**config.mk**
```make
export PLATFORM = ihp-sg13g2
export DESIGN_NAME = bank_reader_flat
export DESIGN_NICKNAME = d
export VERILOG_FILES = /design/src/rtl/bank_reader_if.sv /design/src/rtl/bank_reader.sv /design/src/flat_wrapper.sv
export SDC_FILE = /design/constraint.sdc
export NUM_CORES = 1
export LEC_CHECK = 0
export BUFFER_PORTS_ARGS = -buffer_cell sg13g2_buf_4
export CAP_MARGIN = 20
export CORE_UTILIZATION = 40
export DETAILED_ROUTE_END_ITERATION = 7
export MAX_ROUTING_LAYER = Metal4
export PLACE_DENSITY_LB_ADDON = 0.08
export SLEW_MARGIN = 40
export SYNTH_ARGS = -nofsm -noshare
export SYNTH_HDL_FRONTEND = slang
export SYNTH_SLANG_ARGS = --single-unit
```
**constraint.sdc**
```tcl
create_clock -name clk -period 1.5 [get_ports clk]
set_input_delay 0.075 -clock clk [delete_from_list [all_inputs] [get_ports clk]]
set_output_delay 0.075 -clock clk [all_outputs]
set_load 0.05 [all_outputs]
```
**src/rtl/bank_reader_if.sv**
```systemverilog
// ---------------------------------------------------------------------------
// bank_reader_if
// Purpose: bundles the request and the word stream of the bank reader.
// Ports / signals:
//   rd_start  request pulse (sampled by the reader only while idle)
//   rd_addr   first register of the request (0..13 valid)
//   rd_len    words requested (0 means 1, above 14 clamps to 14)
//   rd_ready  consumer accepts the word on offer
//   rd_data   registered word on offer
//   rd_valid  rd_data is valid
//   rd_last   word on offer is the final word of the burst
//   rd_err    one-cycle pulse for a rejected request
//   busy      reader is serving a burst
// Modports: master = requester/consumer side, slave = bank_reader side.
// ---------------------------------------------------------------------------
interface bank_reader_if;
  logic        rd_start;
  logic [3:0]  rd_addr;
  logic [3:0]  rd_len;
  logic        rd_ready;
  logic [15:0] rd_data;
  logic        rd_valid;
  logic        rd_last;
  logic        rd_err;
  logic        busy;

  modport master (
    output rd_start, rd_addr, rd_len, rd_ready,
    input  rd_data, rd_valid, rd_last, rd_err, busy
  );

  modport slave (
    input  rd_start, rd_addr, rd_len, rd_ready,
    output rd_data, rd_valid, rd_last, rd_err, busy
  );
endinterface

```
**src/rtl/bank_reader.sv**
```systemverilog
// ---------------------------------------------------------------------------
// bank_reader
// Purpose: serves single-word or burst reads of the 14 x 16-bit register bank
// onto a valid/ready stream. Each offered word is a snapshot taken when the
// previous word transferred (or at request acceptance for the first word).
// Ports:
//   clk        sole clock, rising edge
//   rst_n      asynchronous active-low reset
//   in0..in13  current contents of bank registers 0..13
//   rd         bank_reader_if.slave: request, stream and status signals
// ---------------------------------------------------------------------------
module bank_reader (
  input  logic          clk,
  input  logic          rst_n,
  input  logic [15:0]   in0,
  input  logic [15:0]   in1,
  input  logic [15:0]   in2,
  input  logic [15:0]   in3,
  input  logic [15:0]   in4,
  input  logic [15:0]   in5,
  input  logic [15:0]   in6,
  input  logic [15:0]   in7,
  input  logic [15:0]   in8,
  input  logic [15:0]   in9,
  input  logic [15:0]   in10,
  input  logic [15:0]   in11,
  input  logic [15:0]   in12,
  input  logic [15:0]   in13,
  bank_reader_if.slave  rd
);

  typedef enum logic {IDLE, SEND} state_t;

  state_t      state_q, state_d;
  logic [3:0]  cur_addr_q, cur_addr_d;
  logic [3:0]  remaining_q, remaining_d;
  logic [15:0] rd_data_q, rd_data_d;
  logic        rd_last_q, rd_last_d;
  logic        rd_err_q, rd_err_d;

  logic [3:0]  eff_len;
  logic [3:0]  next_addr;
  logic [3:0]  mux_addr;
  logic [15:0] mux_word;

  // Request length normalisation and wrapping successor address (13 -> 0).
  always_comb begin
    eff_len = rd.rd_len;
    if (rd.rd_len == 4'd0) begin
      eff_len = 4'd1;
    end else if (rd.rd_len > 4'd14) begin
      eff_len = 4'd14;
    end
    next_addr = (cur_addr_q == 4'd13) ? 4'd0 : cur_addr_q + 4'd1;
  end

  // One read mux serves both cases: the request address while idle, the
  // successor address while sending. Addresses 14/15 never reach a load.
  always_comb begin
    mux_addr = (state_q == IDLE) ? rd.rd_addr : next_addr;
    mux_word = 16'h0000;
    case (mux_addr)
      4'd0:    mux_word = in0;
      4'd1:    mux_word = in1;
      4'd2:    mux_word = in2;
      4'd3:    mux_word = in3;
      4'd4:    mux_word = in4;
      4'd5:    mux_word = in5;
      4'd6:    mux_word = in6;
      4'd7:    mux_word = in7;
      4'd8:    mux_word = in8;
      4'd9:    mux_word = in9;
      4'd10:   mux_word = in10;
      4'd11:   mux_word = in11;
      4'd12:   mux_word = in12;
      4'd13:   mux_word = in13;
      default: mux_word = 16'h0000;
    endcase
  end

  // Next-state logic. Everything holds by default, which is what gives the
  // stall behaviour; rd_err defaults low so it can only ever pulse.
  always_comb begin
    state_d     = state_q;
    cur_addr_d  = cur_addr_q;
    remaining_d = remaining_q;
    rd_data_d   = rd_data_q;
    rd_last_d   = rd_last_q;
    rd_err_d    = 1'b0;

    case (state_q)
      IDLE: begin
        if (rd.rd_start) begin
          if (rd.rd_addr <= 4'd13) begin
            cur_addr_d  = rd.rd_addr;
            remaining_d = eff_len;
            rd_data_d   = mux_word;
            rd_last_d   = (eff_len == 4'd1);
            state_d     = SEND;
          end else begin
            rd_err_d = 1'b1;
          end
        end
      end
      SEND: begin
        if (rd.rd_ready) begin
          if (remaining_q == 4'd1) begin
            remaining_d = 4'd0;
            rd_last_d   = 1'b0;
            state_d     = IDLE;
          end else begin
            cur_addr_d  = next_addr;
            remaining_d = remaining_q - 4'd1;
            rd_data_d   = mux_word;
            rd_last_d   = (remaining_q == 4'd2);
          end
        end
      end
    endcase
  end

  // State register; reset abandons any burst in progress.
  always_ff @(posedge clk or negedge rst_n) begin
    if (!rst_n) begin
      state_q     <= IDLE;
      cur_addr_q  <= 4'd0;
      remaining_q <= 4'd0;
      rd_data_q   <= 16'h0000;
      rd_last_q   <= 1'b0;
      rd_err_q    <= 1'b0;
    end else begin
      state_q     <= state_d;
      cur_addr_q  <= cur_addr_d;
      remaining_q <= remaining_d;
      rd_data_q   <= rd_data_d;
      rd_last_q   <= rd_last_d;
      rd_err_q    <= rd_err_d;
    end
  end

  assign rd.rd_data  = rd_data_q;
  assign rd.rd_last  = rd_last_q;
  assign rd.rd_err   = rd_err_q;
  assign rd.rd_valid = (state_q == SEND);
  assign rd.busy     = (state_q != IDLE);

endmodule

```
**src/flat_wrapper.sv**
```systemverilog
// flat-port wrapper written by rule: the top's interface ports become plain ports
module bank_reader_flat 
  (clk, rst_n, in0, in1, in2, in3, in4, in5, in6, in7, in8, in9, in10, in11, in12, in13, rd_rd_start, rd_rd_addr, rd_rd_len, rd_rd_ready, rd_rd_data, rd_rd_valid, rd_rd_last, rd_rd_err, rd_busy);
  bank_reader_if rd_i ();
  input  logic clk;
  input  logic rst_n;
  input  logic [15:0] in0;
  input  logic [15:0] in1;
  input  logic [15:0] in2;
  input  logic [15:0] in3;
  input  logic [15:0] in4;
  input  logic [15:0] in5;
  input  logic [15:0] in6;
  input  logic [15:0] in7;
  input  logic [15:0] in8;
  input  logic [15:0] in9;
  input  logic [15:0] in10;
  input  logic [15:0] in11;
  input  logic [15:0] in12;
  input  logic [15:0] in13;
  input wire logic [$bits(rd_i.rd_start)-1:0] rd_rd_start;
  input wire logic [$bits(rd_i.rd_addr)-1:0] rd_rd_addr;
  input wire logic [$bits(rd_i.rd_len)-1:0] rd_rd_len;
  input wire logic [$bits(rd_i.rd_ready)-1:0] rd_rd_ready;
  output wire logic [$bits(rd_i.rd_data)-1:0] rd_rd_data;
  output wire logic [$bits(rd_i.rd_valid)-1:0] rd_rd_valid;
  output wire logic [$bits(rd_i.rd_last)-1:0] rd_rd_last;
  output wire logic [$bits(rd_i.rd_err)-1:0] rd_rd_err;
  output wire logic [$bits(rd_i.busy)-1:0] rd_busy;
  assign rd_i.rd_start = rd_rd_start;
  assign rd_i.rd_addr = rd_rd_addr;
  assign rd_i.rd_len = rd_rd_len;
  assign rd_i.rd_ready = rd_rd_ready;
  assign rd_rd_data = rd_i.rd_data;
  assign rd_rd_valid = rd_i.rd_valid;
  assign rd_rd_last = rd_i.rd_last;
  assign rd_rd_err = rd_i.rd_err;
  assign rd_busy = rd_i.busy;
  bank_reader u_core (.clk(clk), .rst_n(rst_n), .in0(in0), .in1(in1), .in2(in2), .in3(in3), .in4(in4), .in5(in5), .in6(in6), .in7(in7), .in8(in8), .in9(in9), .in10(in10), .in11(in11), .in12(in12), .in13(in13), .rd(rd_i));
endmodule
```
### Word-level counts from Yosys, hierarchy flattened

Cells that the tools add are included.

* flip-flop bits (word level): 27
* input bits: 236
* output and inout bits: 20
* logic and storage cells: 69

* add/subtract/negate cells: 2
* order comparisons: 2
* equal/unequal tests: 21
* multiplexer cells: 33
* bitwise logic cells: 1
* reduce and logical (&&, ||, !) cells: 4

Operator list (number)
* $pmux W16 S14: 1
* $mux W16: 4
* $mux W4: 12
* $pmux W16 S2: 1
* $eq A4 B4 Y1 const B: 7
* $eq A4 B3 Y1 const B: 4
* $pmux W4 S2: 2
* $eq A4 B1 Y1 const B: 3
* $eq A4 B2 Y1 const B: 3
* $mux W1: 11
* $logic_not A4 Y1: 2
* $ne A2 B2 Y1 const B: 4
* $add A4 B1 Y4 const B: 1
* $gt A4 B4 Y1 const B: 1
* $le A4 B4 Y1 const B: 1
* $pmux W1 S2: 2
* $reduce_and A4 Y1: 1
* $sub A4 B1 Y4 const B: 1
* $reduce_and A3 Y1: 1
* $not A1 Y1: 1

### Depth between registers and ports, before layout

Gate-level depths: netlist (run 1).

* depth in word-level cells: 8
* depth in mapped cells: 11
* gate-level depth less buffers: 7

### Least setup slack after synthesis (run 1)

No wires, ideal clock.

* kind: reg2reg
* start: register u_core.state_q (netlist: u_core.rd.busy)
* end: register u_core.rd_data_q[13] (netlist: u_core.rd.rd_data[13])
* library setup time: 0.128 ns
* arrival time: 1.419 ns
* slack: -0.048 ns
* stages on the path, launching flop included: 10
* buffers on the path: 2
* path through: dfrbpq_1 buf_4 inv_1 a221oi_1 or2_1 buf_4 o21ai_1 a221oi_1 and4_1 a22oi_1

* longest elaborated chain between the ends: 6
* elaborated cells on any way between the ends: 27
* classes of those cells: eq/ne (17); mux (7); bitwise (1); reduce/logical (2)

Ends and longest elaborated chain
* start, declared: line bank_reader.sv:34 `state_t state_q, state_d;`
* start signal, assigned: line bank_reader.sv:132 `state_q <= state_d;`
* $mux W4: line bank_reader.sv:60 `mux_addr = (state_q == IDLE) ? rd.rd_addr : next_addr;`
* $eq A4 B4 Y1 (tied with other cells): line bank_reader.sv:62 `case (mux_addr)`
* $pmux W16 S14: line bank_reader.sv:62
* $mux W16, on equally long branches: line bank_reader.sv:107, bank_reader.sv:94
* $mux W16, on equally long branches: line bank_reader.sv:106, bank_reader.sv:93
* $pmux W16 S2: line bank_reader.sv:91 `case (state_q)`
* end signal, assigned: line bank_reader.sv:135 `rd_data_q <= rd_data_d;`
* end, declared: line bank_reader.sv:37 `logic [15:0] rd_data_q, rd_data_d;`

Parallel ways exist; a longest one is shown, timed or not. The select of a mux whose other input is x is not followed.
A chain may end at the register's enable or synchronous reset.

### Worst setup path after layout (run 1)

Ends and elaborated chain as after synthesis.

==> results of run 1 <==
## area by class of cell
class	count	area (um^2)
timing repair buffer	405	5320
multi-input combinational	373	4080
fill	716	3820
sequential	27	1330
inverter	30	163
clock buffer	7	87.1
clock inverter	1	5.44
## metrics by stage
step / util, % / TNS, ps
after global routing: 74.2 / -1870
after CTS: 71.4 / -27.2
after floorplan: - / 0
after detailed placement: 69.4 / -957
after global placement: 69.4 / -360
final: 74.2 / -554
## Yosys cell counts, drive strengths merged, types with 13 or more instances
cell type / number
nand3: 43
nor2: 31
nor2b: 13
dfrbpq: 27
nand2: 36
inv: 30
a221oi: 21
nor3: 14
mux2: 25
a22oi: 77
and2: 18
o21ai: 31
a21oi: 21
buf: 52
## power groups by stage
stage	logic (mW)	clock network [mW]	registers (mW)
after floorplan	3.92	0	1.99
after global routing	8.41	0.342	1.71
final	7.93	0.315	1.68
after CTS	7.08	0.312	1.67
after global placement	6.71	0	1.66
after detailed placement	6.82	0	1.68
## metal layers
metal	wire, um	global-route usage (%)
Metal5	0	-
Metal4	1890	0.421
Metal2	13400	34.0
Metal3	12700	23.4
## flip-flops by register name, indices dropped and copies added, names as in the netlist
register and count:
u_core.rd.busy 1, u_core.cur_addr_q 4, u_core.rd.rd_last 1, u_core.rd.rd_err 1, u_core.remaining_q 4, u_core.rd.rd_data 16
## worst min-delay path by stage
stage	start	endpoint	slack (ps)	depth (start not counted)
floorplan	rd_rd_ready	u_core.rd.busy$_DFF_PN0_	150	1
global placement	rd_rd_ready	u_core.rd.busy$_DFF_PN0_	260	2
detailed placement	rd_rd_start	u_core.rd.busy$_DFF_PN0_	250	3
CTS	rd_rd_start	u_core.rd.busy$_DFF_PN0_	50	3
global route	rd_rd_start	u_core.rd.busy$_DFF_PN0_	50	3
finish	rd_rd_start	u_core.rd.busy$_DFF_PN0_	50	3
## worst max-delay path: stages, from the launching register on
cell      delay (ps)
dfrbpq_2         220
and4_1           110
a221oi_1         250
buf_8            150
nor2b_1          160
buf_2            120
buf_2             90
a22oi_1           80
or2_1            120
and4_1            90
a22oi_1           60
## cell families after synthesis
| group | Yosys count | synth area share [%] |
|---|---|---|
| AO/OA/AOI/OAI | 152 | 27.1 |
| buffers and inverters | 82 | 12.8 |
| flip-flops | 27 | 21.9 |
| multiplexers | 28 | 9.38 |
| AND/OR/NAND/NOR | 193 | 28.8 |
## timing repair
action	CTS	global route
setup buffers	15	18
pin swaps	10	38
hold buffers	0	0
gates resized for setup	17	46
setup endpoints to repair	16	19
==> summary.md, run 1 <==
| Metric | Value |
|---|---|
| Outcome | finished with violations |
| Failing checks | setup timing |
| Commonest non-fill, non-tap cell in the layout | buf_4 |
| Vias | about 5,300 |
| Worst-path clk slew | 50 ps |
| Min Tclk post-route | 1580 ps |
| FF+latch count, synth | 27 |
| Clock power share | around 3.2% |
| Fin area | 11,000 um^2 |
| DR WL/cell | roughly 33 um |
| Worst EP arrival | about 1700 ps |
| Ranking of synthesized cells by area | dfrbpq_1 (22%), a22oi_1 (14%), mux2_1 (7.5%), nand3_1 (6.4%), a221oi_1 (5.0%) |
| Sw Ratio | 45.4% |
| Share of layout cells above drive strength 1 | 43.3% |
| Worst Setup Path Type | reg -> reg |
| Drt pass-1 iters | 4 |
| Post-synth top area cell | dfrbpq_1 |
| Slew HR | 86.6% |
| Unrepaired setup endpoints after global routing | yes |
| Max-slew violations | 0 |
| Worst EP required | 1580 ps |
| Pleak | 345 nW |
| Die X | 158 um |
| Post-DP HPWL | 23,700 um |
| I/O pins | 256 |
| Fmax | about 630 MHz |
| Initial Util | 40.9% |
| Dpl ws | -150 ps |
| Reg2reg setup slack | -80 ps |
| Placed inst area | between 10,000 and 15,000 um^2 |
| Seq/Total Area, Yosys | 21.9% |
| Synth Net Count | 718 |
| Core ar. | 14,800 um^2 |
| RePlAce Congestion | 0.812 |
| Maximum vdd ir drop | 17,000 uV |
| Placed Cells | 802 |
| Via density | about 6.3 |
| Layout net count | approximately 1,100 |
| Detailed Route Iter0 Violations | between 400 and 500 |
| P_sw | 4.50 mW |
| Crit path from | u_core.rd.busy$_DFF_PN0_ |
| Max cap viols | 0 |
| Cells after synthesis | between 400 and 500 |
| CTS H-tree lvls | 2 |
| PnR worst setup slack | -82.5 ps |
| Global-route wire length before repair | 39,000 um |
| Final Hold Slack | 54.0 ps |
| Area delta synth->final | 81.5% |
| Initial antenna violation count | 0 |
| Max FO, Critical Path | 7 |
| Fin cells | 843 |
| GRT overflow | 0 |
| FF-to-FF path depth | 10 |
| Worst slew pin tran | 336 ps |
| Final hold violation count | 0 |
| Worst Setup EP | u_core.rd.rd_data[13]$_DFFE_PN0P_ |
| Final worst path period share | 105% |
| Crit start category | register |
| Number of global-route vias before repair | roughly 5,300 |
| Cell row count | 32 |
| Top cell type's share of synthesized area | roughly 22% |
| Worst reg2reg endpoint | u_core.rd.rd_data[13]$_DFFE_PN0P_ |
| Seq pwr share | about 17% |
| Worst Clk Skew | 7.70 ps |
| Largest net degree at the start of global routing | 9 |
| Comb pwr share | 79.9% |
| Hold/Removal Path Class | in -> reg |
| # diodes | 0 |
| Internal | approximately 5.4 mW |
| Root Buffer | buf_4 |
| Reg2reg start | u_core.rd.busy$_DFF_PN0_ |
| Number of setup violations in the final report | 16 |
| Final ANT Viol Nets | 0 |
| Die area | 25,000 um^2 |
| Main synth FF type | dfrbpq_1 |
| Synth cell types | 32 |
| CTS buffer count | 5 |
| Pwr Density | around 900 nW/um^2 |
| Later-pin clock latency in the skew report | 200 ps |
| Tapcell Cnt | 0 |
| Port bufs | between 200 and 300 |
| Clk sinks | 27 |
| Syn_area_per_cell | roughly 13 um^2 |
| Max-fanout violation count | 0 |
| Synth warnings | 1 |
| Crit end category | register |
| Final wirelength | 28,000 um |
| Most frequent cells in the layout | buf_4 (269), buf_1 (82), a22oi_1 (77) |
| Gr usage total | 19.6% |
| Die Span Y | 158 um |
| CTS tree | done |
| Clock buffer depth | 2 |
| Overall power | roughly 9.9 mW |
| Cell area after synthesis | 6050 um^2 |
| DR DRC count | 0 |
(Power assumes the default switching activity.)
==> inputs of run 2 (changes only) <==
--- a/config.mk
+++ b/config.mk
@@ -9,6 +9,7 @@
 export CAP_MARGIN = 20
 export CORE_UTILIZATION = 40
 export DETAILED_ROUTE_END_ITERATION = 7
+export GPL_TIMING_DRIVEN = 0
 export MAX_ROUTING_LAYER = Metal4
 export PLACE_DENSITY_LB_ADDON = 0.08
 export SLEW_MARGIN = 40
==> constraint.sdc (replaced) <==
create_clock -name clk -period 1.32 [get_ports clk]
set_input_delay 0.066 -clock clk [delete_from_list [all_inputs] [get_ports clk]]
set_output_delay 0.066 -clock clk [all_outputs]
set_load 0.05 [all_outputs]
==> run 2 against run 1 <==
Effect of this change:
- the flow still finishes with violations (setup timing)
- critical path type unchanged
- fmax is 12% lower
- die area stayed put
- utilization is 9.0 points higher
- highest routed layer unchanged
- final cell count is 2.5% higher
==> summary.md, run 2 (synthesis gave the netlist of run 1 again) <==
| Metric | Value |
|---|---|
| Outcome | finished with violations |
| Failing checks | setup timing |
| Number of global-route vias before repair | 5,578 |
| Clk sinks | 27 |
| Critical Path Max Stage Delay | 260 ps |
| Die Span Y | 158 um |
| Reg2reg start | u_core.cur_addr_q[0]$_DFFE_PN0P_ |
| Fin cells | 864 |
| Max-fanout violation count | 0 |
| Final hold violation count | 0 |
| Largest register FFs | 16 |
| # diodes | 0 |
| Global-route wire length before repair | 46,000 um |
| Fmax | between 500 and 600 MHz |
| Placed Cells | 775 |
| Grt Metal2 use | 40.2% |
| CTS tree | done |
| DR DRC count | 0 |
| Max FO, Critical Path | 7 |
| Crit start category | register |
| Setup tns final | -6530 ps |
| GR Util Metal4 | under 10% |
| Post-DP HPWL | 25,700 um |
| Worst Setup Path Type | reg -> reg |
| Dpl ws | -1050 ps |
| HP Start | rd_rd_len[1] |
| CP most frequent cell | buf_2 |
| Commonest non-fill, non-tap cell in the layout | buf_4 |
| Reg2reg setup slack | -480 ps |
| Max-slew violations | 0 |
| Die area | 25,000 um^2 |
| Hold/Removal Path Class | in -> reg |
| CTS H-tree lvls | 2 |
| Detailed Route Iter0 Violations | 637 |
| Crit-path cells | buf_8 > buf_16 > o21ai_1 > a221oi_1 > buf_2 > buf_2 > nor2b_2 > buf_2 > buf_8 > a22oi_1 > inv_1 > a221oi_1 > a22oi_1 |
| Worst EP required | 1390 ps |
| Cell row count | 32 |
| Final ANT Viol Nets | 0 |
| Share of layout cells above drive strength 1 | 48.4% |
| Core ar. | 14,800 um^2 |
| Final core utilization | 83.2% |
| RePlAce Congestion | 0.773 |
| Layout net count | 1,099 |
| Later-pin clock latency in the skew report | 200 ps |
| CP top delay family | compound AO/OA/AOI/OAI gates |
| Root Buffer | buf_4 |
| GRT busiest layer | Metal2 |
| GRT overflow | 0 |
| CTS buffer count | 5 |
| Worst EP arrival | 1870 ps |
| Largest net degree at the start of global routing | 9 |
| Slew HR | 86.6% |
| Unrepaired setup endpoints after global routing | yes |
| Port bufs | 254 |
| PnR worst setup slack | -483 ps |
| Die X | 158 um |
| Tapcell Cnt | 0 |
| Worst reg2reg endpoint | u_core.rd.rd_data[4]$_DFFE_PN0P_ |
| Worst Clk Skew | 7.74 ps |
| Drt pass-1 iters | 5 |
| Initial Util | between 40% and 50% |
| Worst-path clk slew | 60 ps |
| DR WL/cell | 42.0 um |
| Min Tclk post-route | ~1800 ps |
| Final worst path period share | 137% |
| Gr usage total | 23.8% |
| Clock buffer depth | 2 |
| Vias | 6,231 |
| I/O pins | 256 |
| Area delta synth->final | 103% |
| Via density | 7.21 |
| Final wirelength | 36,300 um |
| Initial antenna violation count | 0 |
| Number of setup violations in the final report | 20 |
| Metal3 Use GR | 28.1% |
| Hold Crit Depth | 3 |
| Worst slew pin tran | 336 ps |
| Slowest-stage cell, CP | a221oi_1 |
| Worst Path Buf+Inv | 7 |
| Hold Path Sink | u_core.remaining_q[1]$_DFFE_PN0P_ |
| Most frequent cells in the layout | buf_4 (276), a22oi_1 (77), buf_1 (64) |
| FF-to-FF path depth | 13 |
| Crit end category | register |
| Max cap viols | 0 |
run 2: cell count changes in the layout (fill, tap and decap cells not counted), moves of 2 or more:
cell     previous run  this run
a21oi_1            18        15
a21oi_2             3         6
buf_1              82        64
buf_16              1        23
buf_2              38        34
buf_4             269       276
buf_8              22        36
nand2_1            35        31
nand2_2             1         5
nor2_1             23        19
nor2_2              8        12
nor2b_1             9         7
nor2b_2             4         6
run 2: how the worst max path moves through the flow:
stage / cells after the start / endpoint / slack [ps] / startpoint
floorplan: 9 / u_core.rd.rd_data[15]$_DFFE_PN0P_ / -110 / u_core.rd.busy$_DFF_PN0_
global placement: 10 / u_core.rd.rd_data[15]$_DFFE_PN0P_ / -360 / u_core.rd.busy$_DFF_PN0_
detailed placement: 13 / u_core.rd.rd_data[2]$_DFFE_PN0P_ / -1050 / u_core.cur_addr_q[0]$_DFFE_PN0P_
CTS: 12 / u_core.rd.rd_data[8]$_DFFE_PN0P_ / -300 / u_core.cur_addr_q[0]$_DFFE_PN0P_
global route: 13 / u_core.rd.rd_data[4]$_DFFE_PN0P_ / -490 / u_core.cur_addr_q[0]$_DFFE_PN0P_
finish: 13 / u_core.rd.rd_data[4]$_DFFE_PN0P_ / -480 / u_core.cur_addr_q[0]$_DFFE_PN0P_
run 2: layout make-up:
cell class / count / area [um^2]
fill: 501 / 2490
multi-input combinational: 373 / 4140
clock buffer: 7 / 87.1
buffer: 45 / 924
sequential: 27 / 1330
clock inverter: 1 / 5.44
timing repair buffer: 381 / 5660
inverter: 30 / 169
run 2: worst reg2reg max path, stage delays in order, from the launching register on:
cell and delay [ps]:
dfrbpq_2 220, buf_8 80, buf_16 70, o21ai_1 80
a221oi_1 200, buf_2 170, buf_2 100, nor2b_2 30
buf_2 100, buf_8 90, a22oi_1 110, inv_1 60
a221oi_1 260, a22oi_1 100
run 2: per-layer routing:
layer,share of wire [%],routed length (um),up-vias
Metal4,16,5630,0
Metal3,44,16000,790
Metal5,0,0,-
Metal1,-,-,2574
Metal2,40,14600,2867
run 2: repair_timing:
item / CTS / global route
gates resized for setup: 173 / 43
setup buffers: 50 / 40
hold buffers: 0 / 0
setup endpoints to repair: 25 / 20
pin swaps: 51 / 55
run 2: per-stage QoR:
stage / cell area [um^2] / hold WS (ps)
2_1_floorplan: 6070 / 145
3_3_place_gp: 9750 / 248
3_5_place_dp: 10000 / 257
4_1_cts: 11800 / 41.2
5_1_grt: 12300 / 44.5
6_report: 12300 / 51.5
Power of run 2 is left out: the tool's default activity adds up to more than one toggle a clock period on the data nets, which glitch-free logic cannot reach.
==> inputs of run 3 (changes only) <==
==> constraint.sdc (replaced) <==
create_clock -name clk -period 1.32 [get_ports clk]
set_input_delay 0.396 -clock clk [delete_from_list [all_inputs] [get_ports clk]]
set_output_delay 0.396 -clock clk [all_outputs]
set_load 0.05 [all_outputs]
==> run 3 against run 2 <==
Effect of this change:
- the flow still finishes with violations (setup timing)
- sequential share of layout area rose by 0.16 points
- utilization decreased by 1.3 points
- setup slack worse by 94 ps
- register-to-register slack worse by 90 ps
- routed wire length down 0.79%
- critical path depth rose by 1
- design area fell by 1.6%
- fmax down 5.0%
- critical endpoint unchanged
- critical path type unchanged
==> summary.md, run 3 (synthesis gave the netlist of run 1 again) <==
| Metric | Value |
|---|---|
| Worst EP required | about 1400 ps |
| Largest net degree at the start of global routing | 9 |
| GRT overflow | 0 |
| FF-to-FF path depth | 14 |
| Layout net count | 1,079 |
| Core ar. | 14,800 um^2 |
| Max cap viols | 0 |
| Hold/Removal Path Class | reg -> reg |
| Max FO, Critical Path | 8 |
| Global-route wire length before repair | 46,200 um |
| Root Buffer | buf_4 |
| Crit start category | register |
| Slew HR | 85.7% |
| Worst Setup Path Type | reg -> reg |
| Fin cells | 844 |
| Initial Util | approximately 41% |
| Later-pin clock latency in the skew report | 200 ps |
| Gr usage total | 24.1% |
| Clk sinks | 27 |
| Number of setup violations in the final report | 20 |
| Failing checks | setup timing |
| Hold Crit Depth | 2 |
| PnR worst setup slack | -577 ps |
| Hold Path Sink | u_core.rd.rd_data[0]$_DFFE_PN0P_ |
| Final worst path period share | 144% |
| Min Tclk post-route | 1900 ps |
| Cell row count | 32 |
| Initial antenna violation count | 0 |
| Worst slew pin tran | between 300 and 400 ps |
| Port bufs | 254 |
| Vias | just over 6,000 |
| Most frequent cells in the layout | buf_4 (267), a22oi_1 (77), buf_1 (54) |
| Commonest non-fill, non-tap cell in the layout | buf_4 |
| Wire length on Metal3 | 15,900 um |
| Drt pass-1 iters | 5 |
| Via density | 7.20 |
| Die X | 158 um |
| Clock buffer depth | 2 |
| Final hold violation count | 0 |
| Placed Cells | 775 |
| Number of global-route vias before repair | 5,679 |
| Outcome | finished with violations |
| WL Metal2 | 14,500 um |
| Tapcell Cnt | 0 |
| Die Span Y | 158 um |
| DR DRC count | 0 |
| Crit end category | register |
| CTS H-tree lvls | 2 |
| Placed inst area | approximately 10,000 um^2 |
| Unrepaired setup endpoints after global routing | yes |
| Die area | 25,000 um^2 |
| Area delta synth->final | 100% |
| Fmax | 527 MHz |
| Worst Clk Skew | 5.48 ps |
| Worst EP arrival | 1970 ps |
| DR WL Metal4 | 5510 um |
| Worst-path clk slew | 60 ps |
| RePlAce Congestion | 0.787 |
| Detailed Route Iter0 Violations | 786 |
| I/O pins | 256 |
| Worst reg2reg endpoint | u_core.rd.rd_data[4]$_DFFE_PN0P_ |
| Reg2reg setup slack | -580 ps |
| Max-fanout violation count | 0 |
| Final Hold Slack | 311 ps |
| Final ANT Viol Nets | 0 |
| Fin area | 12,100 um^2 |
| DR WL/cell | 42.6 um |
| Max Used Layer | Metal4 |
| HP Start | u_core.rd.rd_data[0]$_DFFE_PN0P_ |
| Largest register FFs | 16 |
| Filler Cells Inserted | 504 |
| Post-DP HPWL | 26,200 um |
| CTS buffer count | 5 |
| Max-slew violations | 0 |
| Reg2reg start | u_core.cur_addr_q[0]$_DFFE_PN0P_ |
| Share of layout cells above drive strength 1 | between 40% and 50% |
| Final wirelength | 36,000 um |
| CTS tree | done |
| Final core utilization | 81.8% |
| # diodes | 0 |
[run 3: area by class of cell]
type	instances	area [um^2]	share of cell area [%]
buffer	47	982	8.10
clock buffer	7	87.1	0.719
clock inverter	1	5.44	0.0449
inverter	30	165	1.36
multi-input combinational	373	4130	34.1
sequential	27	1330	11.0
timing repair buffer	359	5420	44.7
[run 3: layer usage]
metal	global-route usage, %	vias to the layer above
Metal1	-	2535
Metal2	40.0	2819
Metal3	27.8	725
Metal4	3.26	0
Metal5	-	-
[run 3: per-stage QoR]
| step | setup slack (ps) | setup TNS (ps) |
|---|---|---|
| finish | -577 | -7890 |
| global route | -591 | -8620 |
| CTS | -381 | -5340 |
| detailed placement | -1090 | -18630 |
| global placement | -483 | -6910 |
| floorplan | -139 | -1320 |
[run 3: worst max-delay path: stages (launching register included)]
cell,delay (ps)
dfrbpq_2,230
buf_8,90
buf_16,70
buf_2,70
o21ai_1,70
a221oi_1,180
buf_2,150
buf_2,100
nor2b_2,50
buf_8,90
buf_8,90
a22oi_1,130
inv_1,80
a221oi_1,270
a22oi_1,100
[run 3: worst max-delay path by stage]
stage,startpoint,end,slack (ps)
CTS,u_core.rd.busy$_DFF_PN0_,u_core.rd.rd_data[8]$_DFFE_PN0P_,-380
global placement,rd_rd_addr[3],u_core.rd.rd_data[15]$_DFFE_PN0P_,-480
detailed placement,u_core.cur_addr_q[0]$_DFFE_PN0P_,u_core.rd.rd_data[4]$_DFFE_PN0P_,-1090
finish,u_core.cur_addr_q[0]$_DFFE_PN0P_,u_core.rd.rd_data[4]$_DFFE_PN0P_,-580
global route,u_core.cur_addr_q[0]$_DFFE_PN0P_,u_core.rd.rd_data[4]$_DFFE_PN0P_,-590
floorplan,rd_rd_addr[1],u_core.rd.rd_data[15]$_DFFE_PN0P_,-140
[run 3: repair_timing]
item | 4_1_cts | 5_1_grt
resized for setup | 158 | 40
endpoints found under the setup margin | 25 | 20
hold buffers | 0 | 0
pin swaps | 47 | 37
setup buffers | 44 | 23
Power of run 3 is left out for the same reason.
